### src/rtl/yuv_rgb_pkg.sv
// yuv_rgb_pkg: Q8 coefficients, pixel/beat structs, pair-FSM states and channel clamp shared by the YUV422->RGB888 converter
package yuv_rgb_pkg;
  localparam logic signed [17:0] COEF_RV = 18'sd359;
  localparam logic signed [17:0] COEF_GU = 18'sd88;
  localparam logic signed [17:0] COEF_GV = 18'sd183;
  localparam logic signed [17:0] COEF_BU = 18'sd454;
  typedef struct packed {
    logic [7:0] r;
    logic [7:0] g;
    logic [7:0] b;
  } rgb888_t;
  typedef struct packed {
    logic [7:0] chroma;
    logic [7:0] y;
  } yuv_beat_t;
  typedef enum logic {WAIT_U, WAIT_V} pair_state_t;
  function automatic logic [7:0] clamp8(input logic signed [19:0] x);
    return x < 20'sd0 ? 8'd0 : x > 20'sd255 ? 8'd255 : x[7:0];
  endfunction
endpackage

### src/rtl/yuv_pixel_to_rgb.sv
// yuv_pixel_to_rgb: 2-stage enabled YUV->RGB math pipe (clk, rst, en, valid/y/u/v in; rgb/rgb_valid out)
module yuv_pixel_to_rgb import yuv_rgb_pkg::*; (
  input  logic       clk,
  input  logic       rst,
  input  logic       en,
  input  logic       valid,
  input  logic [7:0] y,
  input  logic [7:0] u,
  input  logic [7:0] v,
  output rgb888_t    rgb,
  output logic       rgb_valid
);
  logic signed [17:0] du, dv, p_rv, p_gu, p_gv, p_bu;
  logic signed [19:0] yy, s_r, s_g, s_b;
  logic [7:0] y1;
  logic v1;
  assign du = $signed({10'd0, u}) - 18'sd128;
  assign dv = $signed({10'd0, v}) - 18'sd128;
  assign yy = $signed({12'd0, y1});
  assign s_r = p_rv + 20'sd128;
  assign s_g = 20'sd128 - p_gu - p_gv;
  assign s_b = p_bu + 20'sd128;
  always_ff @(posedge clk)
    if (rst) begin
      v1 <= 1'b0;
      rgb_valid <= 1'b0;
      rgb <= '0;
    end else if (en) begin
      v1 <= valid;
      y1 <= y;
      p_rv <= COEF_RV * dv;
      p_gu <= COEF_GU * du;
      p_gv <= COEF_GV * dv;
      p_bu <= COEF_BU * du;
      rgb_valid <= v1;
      rgb <= '{r: clamp8(yy + (s_r >>> 8)), g: clamp8(yy + (s_g >>> 8)), b: clamp8(yy + (s_b >>> 8))};
    end
endmodule

### src/rtl/yuv422_to_rgb888.sv
// yuv422_to_rgb888: 4:2:2 beat stream (i_valid/i_ready/i_data/i_sol) to RGB888 pixel stream (o_valid/o_ready/o_rgb) with sticky pairing error o_err
module yuv422_to_rgb888 import yuv_rgb_pkg::*; (
  input  logic        clk,
  input  logic        rst,
  input  logic        i_valid,
  output logic        i_ready,
  input  logic [15:0] i_data,
  input  logic        i_sol,
  output logic        o_valid,
  input  logic        o_ready,
  output logic [23:0] o_rgb,
  output logic        o_err
);
  pair_state_t state, state_n;
  yuv_beat_t beat;
  rgb888_t rgb;
  logic en, acc, fire, pend, l_valid;
  logic [7:0] y0, u0, pend_y, pend_v, l_y, l_v;
  assign beat = i_data;
  assign en = !o_valid || o_ready;
  assign i_ready = en;
  assign acc = i_valid && en;
  assign fire = acc && state == WAIT_V && !i_sol;
  assign o_rgb = rgb;
  always_ff @(posedge clk)
    if (rst) state <= WAIT_U;
    else if (en) state <= state_n;
  always_comb begin
    state_n = acc && state == WAIT_U ? WAIT_V : fire ? WAIT_U : state;
    l_valid = fire || pend;
    l_y = fire ? y0 : pend_y;
    l_v = fire ? beat.chroma : pend_v;
  end
  always_ff @(posedge clk)
    if (rst) begin
      pend <= 1'b0;
      o_err <= 1'b0;
    end else if (en) begin
      pend <= fire;
      o_err <= o_err || (acc && state == WAIT_V && i_sol);
      if (acc && !fire) {y0, u0} <= {beat.y, beat.chroma};
      if (fire) {pend_y, pend_v} <= {beat.y, beat.chroma};
    end
  yuv_pixel_to_rgb u_math (
    .clk(clk),
    .rst(rst),
    .en(en),
    .valid(l_valid),
    .y(l_y),
    .u(u0),
    .v(l_v),
    .rgb(rgb),
    .rgb_valid(o_valid)
  );
endmodule

### config.mk
export PLATFORM = ihp-sg13g2
export DESIGN_NAME = yuv422_to_rgb888
export DESIGN_NICKNAME = d
export VERILOG_FILES = /design/src/rtl/yuv_rgb_pkg.sv /design/src/rtl/yuv_pixel_to_rgb.sv /design/src/rtl/yuv422_to_rgb888.sv
export SDC_FILE = /design/constraint.sdc
export NUM_CORES = 1
export LEC_CHECK = 0
export BUFFER_PORTS_ARGS = -buffer_cell sg13g2_buf_2
export CAP_MARGIN = 10
export CORE_ASPECT_RATIO = 0.8
export CORE_UTILIZATION = 60
export CTS_CLUSTER_SIZE = 8
export DETAILED_ROUTE_END_ITERATION = 8
export PLACE_DENSITY = 0.78
export SYNTH_ARGS = -nofsm -noshare
export SYNTH_HDL_FRONTEND = slang
export SYNTH_SLANG_ARGS = --single-unit
### constraint.sdc
create_clock -name clk -period 4.3 [get_ports clk]
set_input_delay 0.215 -clock clk [delete_from_list [all_inputs] [get_ports clk]]
set_output_delay 0.215 -clock clk [all_outputs]
set_load 0.1 [all_outputs]
### ihp-sg13g2_excerpts/config.mk
# Excerpt of ihp-sg13g2/config.mk
# The design's config.mk overrides what is set with ?=.
export DONT_USE_CELLS += \
sg13g2_lgcp_1 \
sg13g2_sighold \
sg13g2_slgcp_1 \
sg13g2_dfrbp_2
export IO_PLACER_V ?= Metal2
export IO_PLACER_H ?= Metal3
export MIN_ROUTING_LAYER    ?= Metal2
export MAX_ROUTING_LAYER    ?= Metal5
### ihp-sg13g2_excerpts/tech.lef
# Excerpt of ihp-sg13g2/lef/sg13g2_tech.lef
LAYER Metal2
  TYPE ROUTING ;
  DIRECTION VERTICAL ;
  PITCH 0.48 ;
  WIDTH 0.20 ;
END Metal2
LAYER Metal3
  TYPE ROUTING ;
  DIRECTION HORIZONTAL ;
  PITCH 0.42 ;
  WIDTH 0.20 ;
END Metal3
LAYER Metal4
  TYPE ROUTING ;
  DIRECTION VERTICAL ;
  PITCH 0.48 ;
  WIDTH 0.20 ;
END Metal4
LAYER Metal5
  TYPE ROUTING ;
  DIRECTION HORIZONTAL ;
  PITCH 0.42 ;
  WIDTH 0.20 ;
END Metal5
# Excerpt of ihp-sg13g2/lef/sg13g2_stdcell.lef
SITE CoreSite
  CLASS CORE ;
  SIZE 0.48 BY 3.78 ;
END CoreSite
### ihp-sg13g2_excerpts/setRC.tcl
# Excerpt of ihp-sg13g2/setRC.tcl
# Resistance in kohm and capacitance in pF, per um of wire. Final timing uses extracted values instead.
set_layer_rc -layer Metal2 -resistance 2.53519E-03 -capacitance 1.69121E-04
set_layer_rc -layer Metal3 -resistance 1.54329E-03 -capacitance 1.82832E-04
set_layer_rc -layer Metal4 -resistance 6.31424E-04 -capacitance 1.66454E-04
set_layer_rc -layer Metal5 -resistance 6.84051E-04 -capacitance 8.57431E-05
set_wire_rc -signal -resistance 2.07259E-03 -capacitance 1.73072E-04
set_wire_rc -clock -resistance 2.48603E-03 -capacitance 1.44812E-04
### ihp-sg13g2_excerpts/cells.lib
/* Excerpt of the cell library that the flow read, with its values unchanged. Cells: for some kinds
   of gate, the type with the most total area after synthesis of run 1. Some cells of the worst
   setup path after synthesis of run 1 are included. Some of that path's arcs have their delay
   table, with only the index points near the path's slews and loads. Of an arc's conditions, only
   those that set its delay on the path are kept. Further tables are examples, with their first few
   index points only. Other cells, attributes and tables are omitted. */
/* ihp-sg13g2/lib/sg13g2_stdcell_typ_1p20V_25C.lib */
library (sg13g2_stdcell_typ_1p20V_25C) {
  delay_model : table_lookup;
  capacitive_load_unit (1,pf);
  leakage_power_unit : "1pW";
  time_unit : "1ns";
  voltage_unit : "1V";
  input_threshold_pct_fall : 50;
  input_threshold_pct_rise : 50;
  nom_temperature : 25;
  nom_voltage : 1.2;
  output_threshold_pct_fall : 50;
  output_threshold_pct_rise : 50;
  slew_lower_threshold_pct_fall : 20;
  slew_lower_threshold_pct_rise : 20;
  slew_upper_threshold_pct_fall : 80;
  slew_upper_threshold_pct_rise : 80;
  operating_conditions (sg13g2_stdcell_typ_1p20V_25C) {
    process : 1;
    temperature : 25;
    voltage : 1.2;
  }
  lu_table_template (TIMING_DELAY_7x7ds1) {
    variable_1 : input_net_transition;
    variable_2 : total_output_net_capacitance;
  }
  power_lut_template (passive_POWER_7x1ds1) {
    variable_1 : input_transition_time;
  }
  cell (sg13g2_a221oi_1) {
    area : 14.5152;
    pin (Y) {
      direction : "output";
      function : "!((A1*A2)+(B1*B2)+C1)";
      max_capacitance : 0.3;
      timing () {
        related_pin : "B2";
        timing_sense : negative_unate;
        timing_type : combinational;
        when : "(A1 * !A2 * B1 * !C1)";
        cell_rise (TIMING_DELAY_7x7ds1) {
          index_1 ("0.0186, 0.0966, 0.174");
          index_2 ("0.001, 0.0234");
          values ( \
            "0.107336, 0.3069", \
            "0.136267, 0.33759", \
            "0.157489, 0.364341" \
          );
        }
      }
    }
    pin (A1) {
      direction : "input";
      capacitance : 0.00296655;
    }
    pin (A2) {
      direction : "input";
      capacitance : 0.00300247;
    }
    pin (B1) {
      direction : "input";
      capacitance : 0.00292453;
    }
    pin (B2) {
      direction : "input";
      capacitance : 0.00302059;
    }
    pin (C1) {
      direction : "input";
      capacitance : 0.0028559;
    }
  }
  cell (sg13g2_buf_16) {
    area : 45.36;
    pin (X) {
      direction : "output";
      function : "A";
      max_capacitance : 4.8;
      timing () {
        related_pin : "A";
        timing_sense : positive_unate;
        timing_type : combinational;
        cell_rise (TIMING_DELAY_7x7ds1) {
          index_1 ("0.0186, 0.0966");
          index_2 ("0.001, 0.3744");
          values ( \
            "0.0559696, 0.129942", \
            "0.09361, 0.168776" \
          );
        }
      }
    }
    pin (A) {
      direction : "input";
      capacitance : 0.0170499;
    }
  }
  cell (sg13g2_dfrbpq_1) {
    area : 48.9888;
    cell_leakage_power : 510.516;
    pin (Q) {
      direction : "output";
      function : "IQ";
      max_capacitance : 0.3;
    }
    pin (CLK) {
      direction : "input";
      capacitance : 0.00276968;
      internal_power () {
        rise_power (passive_POWER_7x1ds1) {
          index_1 ("0.0186, 0.0966");
          values ( \
            "0.0110468, 0.0106605" \
          );
        }
      }
    }
    pin (D) {
      direction : "input";
      capacitance : 0.00141962;
    }
    pin (RESET_B) {
      direction : "input";
      capacitance : 0.00508666;
    }
    ff (IQ,IQN) {
      clear : "RESET_B'";
      clocked_on : "CLK";
      next_state : "D";
    }
  }
  cell (sg13g2_mux2_1) {
    area : 18.144;
    pin (X) {
      direction : "output";
      function : "(!S*A0)+(S*A1)";
      max_capacitance : 0.3;
      timing () {
        related_pin : "S";
        timing_sense : positive_unate;
        timing_type : combinational;
        when : "(!A0 * A1)";
        cell_rise (TIMING_DELAY_7x7ds1) {
          index_1 ("0.0186, 0.0966");
          index_2 ("0.001, 0.0234, 0.039");
          values ( \
            "0.0808728, 0.150152, 0.193838", \
            "0.113414, 0.183284, 0.227079" \
          );
        }
      }
    }
    pin (A0) {
      direction : "input";
      capacitance : 0.00278055;
    }
    pin (A1) {
      direction : "input";
      capacitance : 0.00288461;
    }
    pin (S) {
      direction : "input";
      capacitance : 0.00505031;
    }
  }
  cell (sg13g2_nand2_1) {
    area : 7.2576;
    cell_leakage_power : 81.2456;
    pin (Y) {
      direction : "output";
      function : "!(A*B)";
      max_capacitance : 0.3;
      timing () {
        related_pin : "A";
        timing_sense : negative_unate;
        timing_type : combinational;
        cell_fall (TIMING_DELAY_7x7ds1) {
          index_1 ("0.0186, 0.0966");
          index_2 ("0.001, 0.0234, 0.039");
          values ( \
            "0.0301493, 0.124142, 0.187883", \
            "0.0529312, 0.165599, 0.230177" \
          );
        }
      }
    }
    pin (A) {
      direction : "input";
      capacitance : 0.00288593;
    }
    pin (B) {
      direction : "input";
      capacitance : 0.00297812;
    }
  }
  cell (sg13g2_o21ai_1) {
    area : 9.072;
    cell_leakage_power : 126.64;
    pin (Y) {
      direction : "output";
      function : "!((A1+A2)*B1)";
      max_capacitance : 0.3;
    }
    pin (A1) {
      direction : "input";
      capacitance : 0.00337155;
    }
    pin (A2) {
      direction : "input";
      capacitance : 0.0033406;
    }
    pin (B1) {
      direction : "input";
      capacitance : 0.00320963;
    }
  }
  cell (sg13g2_or4_1) {
    area : 14.5152;
    pin (X) {
      direction : "output";
      function : "(A+B+C+D)";
      max_capacitance : 0.3;
      timing () {
        related_pin : "C";
        timing_sense : positive_unate;
        timing_type : combinational;
        cell_fall (TIMING_DELAY_7x7ds1) {
          index_1 ("0.0186, 0.0966, 0.174");
          index_2 ("0.001, 0.0234, 0.039");
          values ( \
            "0.166238, 0.252877, 0.294672", \
            "0.191865, 0.279143, 0.320768", \
            "0.213231, 0.301363, 0.343039" \
          );
        }
      }
    }
    pin (A) {
      direction : "input";
      capacitance : 0.00258785;
    }
    pin (B) {
      direction : "input";
      capacitance : 0.00249715;
    }
    pin (C) {
      direction : "input";
      capacitance : 0.00246439;
    }
    pin (D) {
      direction : "input";
      capacitance : 0.00238229;
    }
  }
  cell (sg13g2_xnor2_1) {
    area : 14.5152;
    cell_leakage_power : 194.767;
    pin (Y) {
      direction : "output";
      function : "!(A^B)";
      max_capacitance : 0.3;
    }
    pin (A) {
      direction : "input";
      capacitance : 0.00562179;
    }
    pin (B) {
      direction : "input";
      capacitance : 0.00508831;
    }
  }
}
**Cells and area after synthesis of run 1, for the excerpt's cell types**

Instances and area:

| library cell | count | total area (um^2) |
|---|---|---|
| dfrbpq_1 | 114 | 5584.7 |
| xnor2_1 | 147 | 2133.7 |
| o21ai_1 | 207 | 1877.9 |
| nand2_1 | 196 | 1422.5 |
| mux2_1 | 77 | 1397.1 |
| a221oi_1 | 44 | 638.7 |
| buf_16 | 2 | 90.7 |
| or4_1 | 4 | 58.1 |
| types not in the excerpt (32) | 996 | 9188.3 |
| total | 1787 | 22391.7 |

**Worst setup path after synthesis of run 1, arc by arc**

Ideal clock, no wire load.

- Path type: register to register
- Clock arrival at the launching flip-flop: 0.0000 ns

Arcs:

| library cell | pins | transitions | input transition (ns) | output load (pF) | cell delay (ns) |
|---|---|---|---|---|---|
| dfrbpq_1 | CLK->Q | rise->rise | 0.0000 | 0.1027 | 0.4326 |
| nor2b_2 | B_N->Y | rise->rise | 0.4211 | 0.0087 | 0.2174 |
| buf_8 | A->X | rise->rise | 0.0622 | 0.0649 | 0.1022 |
| inv_16 | A->Y | rise->fall | 0.0468 | 0.0233 | 0.0286 |
| nand4_1 | D->Y | fall->rise | 0.0169 | 0.0039 | 0.0418 |
| buf_4 | A->X | rise->rise | 0.0399 | 0.0224 | 0.0998 |
| buf_16 | A->X | rise->rise | 0.0402 | 0.0668 | 0.0795 |
| mux2_1 | S->X | rise->rise | 0.0314 | 0.0039 | 0.0950 |
| buf_4 | A->X | rise->rise | 0.0365 | 0.0130 | 0.0902 |
| buf_4 | A->X | rise->rise | 0.0312 | 0.0309 | 0.1021 |
| nand2_1 | A->Y | rise->fall | 0.0480 | 0.0026 | 0.0458 |
| a21o_1 | B1->X | fall->fall | 0.0330 | 0.0029 | 0.1017 |
| a221oi_1 | B1->Y | fall->rise | 0.0276 | 0.0095 | 0.1748 |
| o21ai_1 | A2->Y | rise->fall | 0.1867 | 0.0027 | 0.0861 |
| a21o_1 | A1->X | fall->fall | 0.0489 | 0.0026 | 0.1081 |
| buf_2 | A->X | fall->fall | 0.0268 | 0.0115 | 0.0790 |
| a221oi_1 | B2->Y | fall->rise | 0.0312 | 0.0027 | 0.1268 |
| buf_2 | A->X | rise->rise | 0.1042 | 0.0186 | 0.1233 |
| nor4_1 | C->Y | rise->fall | 0.0519 | 0.0058 | 0.0546 |
| nor4_2 | A->Y | fall->rise | 0.0714 | 0.0142 | 0.2075 |
| a21oi_2 | A1->Y | rise->fall | 0.1827 | 0.0082 | 0.1030 |
| or4_1 | C->X | fall->fall | 0.0704 | 0.0029 | 0.1907 |
| nand3_1 | B->Y | fall->rise | 0.0419 | 0.0014 | 0.0390 |

- Arrival time: 2.7299 ns
- Data required time: 4.1808 ns
- Setup slack: 1.4508 ns

==> results.tsv, run 1 <==
metric	value	unit
grt_start_max_net_pins	17	
critPathKind	flip-flop to flip-flop	
setup_tns	0	ns
htree_levels	5	
syn_inst	1787	
cts_resized	0	
routed_wl	48.3	mm
slew_headroom	78.9	%
rsz0062_at_grt	no	
port_buffers	47	
yosys-top-cells-count	o21ai_1, nand2_1, buf_1, xnor2_1, nor2_1	
drv_slew	0	
grt_pass1_wl	75.8	mm
synth_top_area_share	24.9	%
syn2layout_area_growth	7.64	%
final_nets	1927	
slowest_stage	nor3_1	
cts_setup_buffers	0	
final_util	65.8	%
layout-drive-gt1-share	5.84	%
grt_antenna_before_repair	0	
syn_area_per_cell	12.5	um^2
grt_pass1_vias	12100	
design.core.area	36700	um^2
detail-route-antenna-nets	0	
run_status	finished with violations	
startpoint_type	flip-flop	
grt_usage	12.2	%
cts_buffers	49	
dp_cells	1855	
worstPathRequired	4.54	ns
fin_crit_sh	84.4	%
synth_warnings	1	
grt-ovfl-total	0	
fillCellCount	1992	
period_minus_slack	3.63	ns
max_cap_violations	0	
dieArea	52200	um^2
hold_buffers	0	
cts.path.max_buffers	3	
irDropWorstVdd	18700	uV
drt_iter0_markers	975	
layoutNonFillerInstCount	1918	
num_rows	45	
seq_area_frac_synth	24.9	%
setup_viol	0	
crit_path_end_kind	flip-flop	
nWellTaps	0	
hold_viol	0	
fmax	0.275	GHz
synth-seq-cells	114	
cp_max_fo	8	
synthTopCellsByArea	dfrbpq_1, xnor2_1, o21ai_1, nand2_1, mux2_1	
fin_skew	0.00726	ns
path_clk_slew	0.03	ns
post_drt_wl_per_cell	25.2	um
first_pass_iters	7	
io_pins	48	
synth_most_common_cell	o21ai_1	
pwr_density_cell	374	nW/um^2
clock_latency	0.37	ns
die_w	251	um
gp_congestion	0.538	
leakagePower	0.902	uW
worstHoldPathType	input pin to flip-flop	
synth_top_cell_by_area	dfrbpq_1	
dr_total_vias	12500	
critPathArrivalTime	3.87	ns
synth_area	22400	um^2
crit_top_cell	o21ai_1	
cts_root_buf	buf_8	
tritoncts	done	
path_cells	nor2b_2, nor3_1, buf_1, mux2_1, buf_1, buf_1, nor3_1, o21ai_1, nand4_1, o21ai_1, or3_2, nand4_1, a221oi_1, o21ai_1, o21ai_1, or3_1, nand4_1	
violations	fanout limit	
cts_sinks	114	
die_h	208	um
start_util	61.1	%
synth_flop_cell	dfrbpq_1	
diodes	0	
post_drt_via_cell_ratio	6.54	
tightest_slew	0.528	ns
cpPeakStageDelay	0.45	ns
hpwl	38.3	mm
synth.distinct_cells	40	
drv_fanout	1	
drc_errors	0	
[logic make-up after synthesis]
family                 Yosys count  synth area share, %
AO/OA/AOI/OAI                  442                 19.9
other                            1               0.0324
AND/OR/NAND/NOR                668                 25.6
buffers and inverters          301                 11.3
XOR/XNOR                       183                 11.9
flip-flops                     114                 24.9
multiplexers                    78                 6.33
[cells in the final DEF (no fill, tap or decap), types with 4 or more instances in the layout]
cell type  instances
or3_1              7
nor4_1            13
nand3_1           55
o21ai_1          207
xnor2_1          147
buf_1            137
a21oi_1          110
and2_1            26
nor2b_1           32
mux2_1            77
or4_1              4
buf_16            16
nor2_1           145
a21o_1            35
nand4_1           34
inv_1             84
or2_1             33
a22oi_1           44
nand3b_1           8
nor3_1            54
tiehi            114
xor2_1            36
buf_2             48
nand2b_1          38
dfrbpq_1         114
and3_1            10
buf_8             33
nand2_1          196
a221oi_1          44
[per-layer routing]
| metal | global-route usage (%) | wire, um |
|---|---|---|
| Metal4 | 0.176 | 2890 |
| Metal2 | 28.6 | 22500 |
| Metal5 | 0 | 101 |
| Metal3 | 20.8 | 22800 |
[cell type report]
cell class / count / area, um^2 / share of cell area [%]
clock inverters: 14 / 76.2 / 0.316
inverters: 71 / 415 / 1.72
flip-flops and latches: 114 / 5580 / 23.2
multi-input cells: 1371 / 14300 / 59.2
tie cells: 114 / 827 / 3.43
repair buffers: 185 / 1430 / 5.93
clock buffers: 49 / 1500 / 6.24
[worst paths after layout]
| path | to | slack [ns] | from | cells after the start |
|---|---|---|---|---|
| setup / recovery | u_math.p_rv[12] | 0.67 | u_math.rgb_valid | 17 |
| hold / removal | pend_v[0] | 0.04 | i_data[8] | 2 |
| setup reg to reg | u_math.p_rv[12] | 0.67 | u_math.rgb_valid | 17 |
| hold reg to reg | u_math.rgb[6] | 0.28 | u_math.rgb[6] | 2 |
[sequential cells by signal (all words and copies together) (netlist names)]
signal            cells
u_math.y1             8
pend                  1
u_math.rgb_valid      1
o_err                 1
pend_v                8
pend_y                8
u_math.p_bu          13
state                 1
u_math.p_gu           8
u_math.p_gv          15
y0                    8
u_math.p_rv           9
u_math.rgb           24
u0                    8
u_math.v1             1
[worst max-delay path: cells and delay by family (launching register included)]
| kind | cells | cell delay (ns) |
|---|---|---|
| AND/OR/NAND/NOR | 8 | 1.56 |
| multiplexers | 1 | 0.15 |
| AO/OA/AOI/OAI | 5 | 0.94 |
| flip-flops | 1 | 0.18 |
| buffers and inverters | 3 | 0.67 |
[report_power, final]
part	total, uW	switching (uW)	internal, uW
combinational	5250	3220	2030
clock	1560	453	1110
sequential	2210	251	1960
total	9020	3920	5100
[metrics by stage]
step / hold slack (ns) / power, uW / worst slack (ns) / cell area (um^2)
floorplan: 0.261 / 6560 / 1.45 / 23200
global placement: 0.268 / 7170 / 0.862 / 22500
detailed placement: 0.280 / 7360 / 0.729 / 22500
CTS: 0.0189 / 8950 / 0.744 / 24100
global route: 0.00611 / 9620 / 0.411 / 24100
finish: 0.0409 / 9020 / 0.670 / 24100
No activity file was read; power rests on OpenSTA's default activity.
==> run 2: changes to the inputs <==
--- a/config.mk
+++ b/config.mk
@@ -8,10 +8,10 @@
 export BUFFER_PORTS_ARGS = -buffer_cell sg13g2_buf_2
 export CAP_MARGIN = 10
 export CORE_ASPECT_RATIO = 0.8
-export CORE_UTILIZATION = 60
+export CORE_UTILIZATION = 58
 export CTS_CLUSTER_SIZE = 8
 export DETAILED_ROUTE_END_ITERATION = 8
-export PLACE_DENSITY = 0.78
+export PLACE_DENSITY = 0.79
 export SYNTH_ARGS = -nofsm -noshare
 export SYNTH_HDL_FRONTEND = slang
 export SYNTH_SLANG_ARGS = --single-unit
==> constraint.sdc (replaced) <==
create_clock -name clk -period 3.15 [get_ports clk]
set_input_delay 0.1575 -clock clk [delete_from_list [all_inputs] [get_ports clk]]
set_output_delay 0.1575 -clock clk [all_outputs]
set_load 0.1 [all_outputs]
==> results.tsv, run 2 (synthesized netlist as in run 1, its figures left out) <==
metric	value	unit	change
port_buffers	47		unchanged
largest_reg_flops	24		unchanged
final_common_cell	o21ai_1		unchanged
drc_errors	0		unchanged
gp_congestion	0.533		was 0.538
top_regs	u_math.rgb x24, u_math.p_gv x15, u_math.p_bu x13		unchanged
pwr_density_cell	511	nW/um^2	was 374 nW/um^2
dr_total_vias	12900		was 12500
critPathKind	flip-flop to flip-flop		unchanged
first_pass_iters	5		was 7
worstPathRequired	3.40	ns	was 4.54 ns
setup_viol	0		unchanged
slowest_stage	mux2_1		was nor3_1
run_status	finished with violations		unchanged
placed_area	22700	um^2	was 22500 um^2
post_drt_via_cell_ratio	6.55		was 6.54
hpwl	38.9	mm	was 38.3 mm
final_nets	1975		was 1927
path_cells	nor2b_2, nor3_1, buf_2, buf_1, mux2_1, buf_1, xnor2_1, xnor2_1, xnor2_1, xnor2_1, a221oi_1, buf_2, nor4_1, nor4_2, a21oi_2, or4_1, nand3_1		was nor2b_2, nor3_1, buf_1, mux2_1, buf_1, buf_1, nor3_1, o21ai_1, nand4_1, o21ai_1, or3_2, nand4_1, a221oi_1, o21ai_1, o21ai_1, or3_1, nand4_1
tightest_slew	0.445	ns	was 0.528 ns
cts_root_buf	buf_8		unchanged
grt_antenna_before_repair	0		unchanged
dp_cells	1877		was 1855
tritoncts	done		unchanged
cts_sinks	114		unchanged
irDropWorstVdd	18200	uV	was 18700 uV
crit_top_cell	xnor2_1		was o21ai_1
startpoint_type	flip-flop		unchanged
start_util	58.7	%	was 61.1%
rsz0062_at_grt	yes		was no
critPathArrivalTime	3.29	ns	was 3.87 ns
die_w	255	um	was 251 um
grt_pass1_vias	12100		about the same
period_minus_slack	3.04	ns	was 3.63 ns
grt_usage	11.9	%	was 12.2%
post_drt_wl_per_cell	25.3	um	was 25.2 um
max_cap_violations	0		unchanged
htree_levels	5		unchanged
worstHoldPathType	input pin to flip-flop		unchanged
cts_buffers	49		unchanged
cp_max_fo	8		unchanged
detail-route-antenna-nets	0		unchanged
drv_fanout	1		unchanged
nWellTaps	0		unchanged
layout_common_cells	o21ai_1, nand2_1, buf_1		was o21ai_1, nand2_1, xnor2_1
slew_headroom	82.2	%	was 78.9%
drv_slew	0		unchanged
dieArea	53700	um^2	was 52200 um^2
cts.path.max_buffers	3		unchanged
path_clk_slew	0.03	ns	about the same
leakagePower	0.976	uW	was 0.902 uW
fmax	0.329	GHz	was 0.275 GHz
grt_pass1_wl	77.6	mm	was 75.8 mm
die_h	211	um	was 208 um
rr_worst_depth	17		unchanged
drt_iter0_markers	1097		was 975
diodes	0		unchanged
fin_crit_sh	96.5	%	was 84.4%
top_register	u_math.rgb		unchanged
cpPeakStageDelay	0.29	ns	was 0.45 ns
grt_start_max_net_pins	17		unchanged
syn2layout_area_growth	9.88	%	was 7.64%
design.core.area	38100	um^2	was 36700 um^2
violations	fanout limit		unchanged
hold_viol	0		unchanged
num_rows	46		was 45
crit_path_end_kind	flip-flop		unchanged
finalInstanceArea	24600	um^2	was 24100 um^2
fin_skew	0.0163	ns	was 0.00726 ns
layoutNonFillerInstCount	1966		was 1918
routed_wl	49.8	mm	was 48.3 mm
clock_latency	0.37	ns	about the same
layout-drive-gt1-share	6.46	%	was 5.84%
grt-ovfl-total	0		unchanged
holdPathStages	3		was 2
io_pins	48		unchanged
run 2: changes by cell type in the layout (fill, tap and decap cells not counted):
cell | previous run | this run
mux2_2 | 1 | 3
buf_1 | 137 | 161
buf_8 | 33 | 34
buf_2 | 48 | 58
dlygate4sd3_1 | 0 | 11
mux2_1 | 77 | 75
buf_4 | 0 | 2
run 2: power breakdown:
part | internal [uW] | total (uW) | switching, uW
Sequential | 2670 | 3020 | 344
Clock | 1520 | 2150 | 634
Combinational | 2910 | 7400 | 4490
Total | 7100 | 12600 | 5470
run 2: metrics by stage:
stage	total power (uW)	setup TNS [ns]	hold WS (ns)	utilization, %	worst slack, ns
floorplan	8950	0	0.261	-	0.301
global placement	9850	0	0.270	59.5	0.162
detailed placement	10100	0	0.272	59.5	0.0456
CTS	12300	0	0.00179	64.1	0.0919
global route	13300	-0.374	0.00921	64.5	-0.0740
finish	12600	0	0.0206	64.5	0.112
run 2: layer usage:
layer   up-vias  global-route usage (%)  wire length, um
Metal2     5873                    28.2            23600
Metal3      596                    20.1            23300
Metal5        -                       0              164
Metal1     6373                       -                -
Metal4       30                   0.154             2760
run 2: worst max-delay path, delay by kind of cell (launching register included):
kind	cells	cell delay [ns]
muxes	1	0.29
buffers and inverters	4	0.64
AOI/OAI and AO/OA	2	0.24
DFF	1	0.18
and+or+nand+nor	6	0.94
xor gates and xnor gates	4	0.61
run 2: area by class of cell:
class                   instances  area (um^2)
clock buffers                  49         1500
clock inverters                14         76.2
fillers                      2051        13500
inverters                      71          415
multi-input cells            1371        14300
flip-flops and latches        114         5580
tie cells                     114          827
repair buffers                233         1930
run 2: what timing repair did:
| item | CTS | global route |
|---|---|---|
| gates resized for setup | 0 | 2 |
| endpoints found under the hold margin | 19 | 3 |
| setup endpoints to repair | 0 | 17 |
| setup buffers | 0 | 15 |
| hold buffers | 9 | 2 |
run 2: path summary, 6_finish.rpt:
check	start	slack [ns]	end
hold / removal	i_data[15]	0.02	u0[7]
setup reg to reg	u_math.rgb_valid	0.11	u_math.p_gv[13]
setup / recovery	u_math.rgb_valid	0.11	u_math.p_gv[13]
hold reg to reg	u_math.rgb[22]	0.27	u_math.rgb[22]
==> run 3: changes to the inputs <==
--- a/config.mk
+++ b/config.mk
@@ -8,10 +8,10 @@
 export BUFFER_PORTS_ARGS = -buffer_cell sg13g2_buf_2
 export CAP_MARGIN = 10
 export CORE_ASPECT_RATIO = 0.8
-export CORE_UTILIZATION = 58
+export CORE_UTILIZATION = 55
 export CTS_CLUSTER_SIZE = 8
 export DETAILED_ROUTE_END_ITERATION = 8
-export PLACE_DENSITY = 0.79
+export PLACE_DENSITY = 0.76
 export SYNTH_ARGS = -nofsm -noshare
 export SYNTH_HDL_FRONTEND = slang
 export SYNTH_SLANG_ARGS = --single-unit
==> results.tsv, run 3 (synthesized netlist as in run 1, its figures left out) <==
metric	value	unit	change
run_status	finished with violations		unchanged
violations	fanout limit		unchanged
crit_top_cell	buf_2		was xnor2_1
fin_skew	0.0206	ns	was 0.0163 ns
tritoncts	done		unchanged
top_register	u_math.rgb		unchanged
first_pass_iters	5		unchanged
setup_tns	0	ns	unchanged
dieArea	56200	um^2	was 53700 um^2
critPathArrivalTime	3.23	ns	was 3.29 ns
slowest_stage	mux2_1		unchanged
nWellTaps	0		unchanged
layout-drive-gt1-share	6.54	%	was 6.46%
startpoint_type	flip-flop		unchanged
die_w	261	um	was 255 um
drv_fanout	1		unchanged
fin_crit_sh	95.4	%	was 96.5%
grt_antenna_before_repair	0		unchanged
io_pins	48		unchanged
crit_path_end_kind	flip-flop		unchanged
detail-route-antenna-nets	0		unchanged
drt_iter0_markers	992		was 1097
design.core.area	40000	um^2	was 38100 um^2
slew_headroom	84.6	%	was 82.2%
cpPeakStageDelay	0.26	ns	was 0.29 ns
grt_pass1_vias	12200		was 12100
cts.path.max_buffers	3		unchanged
htree_levels	5		unchanged
finalInstanceArea	24500	um^2	was 24600 um^2
fmax	0.333	GHz	was 0.329 GHz
largest_reg_flops	24		unchanged
layoutNonFillerInstCount	1956		was 1966
cts_sinks	114		unchanged
irDropWorstVdd	15400	uV	was 18200 uV
post_drt_via_cell_ratio	6.41		was 6.55
grt_start_max_net_pins	17		unchanged
post_drt_wl_per_cell	25.1	um	was 25.3 um
reg2reg_slack	0.15	ns	was 0.11 ns
path_clk_slew	0.03	ns	about the same
grt_pass1_wl	76.0	mm	was 77.6 mm
layout_common_cells	o21ai_1, nand2_1, buf_1		unchanged
syn2layout_area_growth	9.42	%	was 9.88%
tightest_slew	0.385	ns	was 0.445 ns
power.total	12500	uW	was 12600 uW
drv_slew	0		unchanged
cts_buffers	49		unchanged
worstHoldPathType	input pin to flip-flop		unchanged
placed_area	22700	um^2	about the same
leakagePower	1.10	uW	was 0.976 uW
path_cells	nor2b_2, buf_8, nor3_2, buf_2, mux2_1, buf_1, nor2_1, o21ai_1, a22oi_1, xor2_1, xnor2_1, a221oi_1, buf_2, a21oi_1, nor4_2, buf_2, a221oi_1, a21o_1, o21ai_1		was nor2b_2, nor3_1, buf_2, buf_1, mux2_1, buf_1, xnor2_1, xnor2_1, xnor2_1, xnor2_1, a221oi_1, buf_2, nor4_1, nor4_2, a21oi_2, or4_1, nand3_1
drc_errors	0		unchanged
hpwl	38.9	mm	about the same
clock_latency	0.38	ns	was 0.37 ns
worstPathRequired	3.38	ns	was 3.40 ns
final_nets	1965		was 1975
timing.hold.ws	0.00438	ns	was 0.0206 ns
pwr_density_cell	508	nW/um^2	was 511 nW/um^2
routed_wl	49.0	mm	was 49.8 mm
cts_root_buf	buf_8		unchanged
gp_congestion	0.532		was 0.533
dp_cells	1874		was 1877
period_minus_slack	3.00	ns	was 3.04 ns
diodes	0		unchanged
dr_total_vias	12500		was 12900
hold_viol	0		unchanged
port_buffers	47		unchanged
grt-ovfl-total	0		unchanged
critPathKind	flip-flop to flip-flop		unchanged
top_regs	u_math.rgb x24, u_math.p_gv x15, u_math.p_bu x13		unchanged
final_common_cell	o21ai_1		unchanged
die_h	215	um	was 211 um
cp_max_fo	8		unchanged
start_util	56.0	%	was 58.7%
grt_usage	11.3	%	was 11.9%
setup_viol	0		unchanged
num_rows	47		was 46
max_cap_violations	0		unchanged
run 3: changes by cell type in the layout (fill, tap and decap cells not counted), sizes merged:
cell | previous run | this run
buf | 271 | 264
dlygate4sd3 | 11 | 8
run 3: final cells by class:
type	count	area (um^2)
timing repair buffer	223	1820
clock inverter	14	76.2
inverter	71	415
tie	114	827
sequential	114	5580
fill	2198	15500
clock buffer	49	1500
multi-input combinational	1371	14300
run 3: power breakdown:
group / total, uW / switching, uW / internal (uW)
sequential: 3010 / 336 / 2670
clock: 2120 / 603 / 1520
combinational: 7320 / 4440 / 2880
total: 12500 / 5380 / 7070
run 3: repair_timing:
action / in CTS / in global routing
setup endpoints to repair: 2 / 17
hold endpoints to repair: 10 / 2
pin swaps: 0 / 10
setup buffers: 1 / 10
resized for setup: 1 / 2
hold buffers: 7 / 1
run 3: routing by layer:
metal | share of wire [%] | global-route usage, % | wire, um
Metal3 | 48 | 19.5 | 23400
Metal4 | 5.2 | 0.318 | 2560
Metal5 | 0.34 | 0 | 166
Metal2 | 47 | 26.0 | 22900
run 3: path summary, 6_finish.rpt:
kind,start,to,cells after the start
worst max-delay path,u_math.rgb_valid,u_math.p_gv[12],19
worst min register to register,u_math.rgb[20],u_math.rgb[20],2
worst max register to register,u_math.rgb_valid,u_math.p_gv[12],19
worst min-delay path,i_data[12],pend_v[4],3
run 3: through the flow:
step	worst slack (ns)	utilization, %
finish	0.146	61.3
global route	-0.0472	61.3
CTS	0.0703	61.0
detailed placement	0.0486	56.7
global placement	0.180	56.7
floorplan	0.301	-
run 3: worst max-delay path, delay by kind of cell (launching register included):
family	cells	cell delay, ns
compound gates	7	0.81
buf+inv	5	0.72
simple gates	4	0.60
xor+xnor	2	0.30
mux	1	0.26
flops	1	0.18
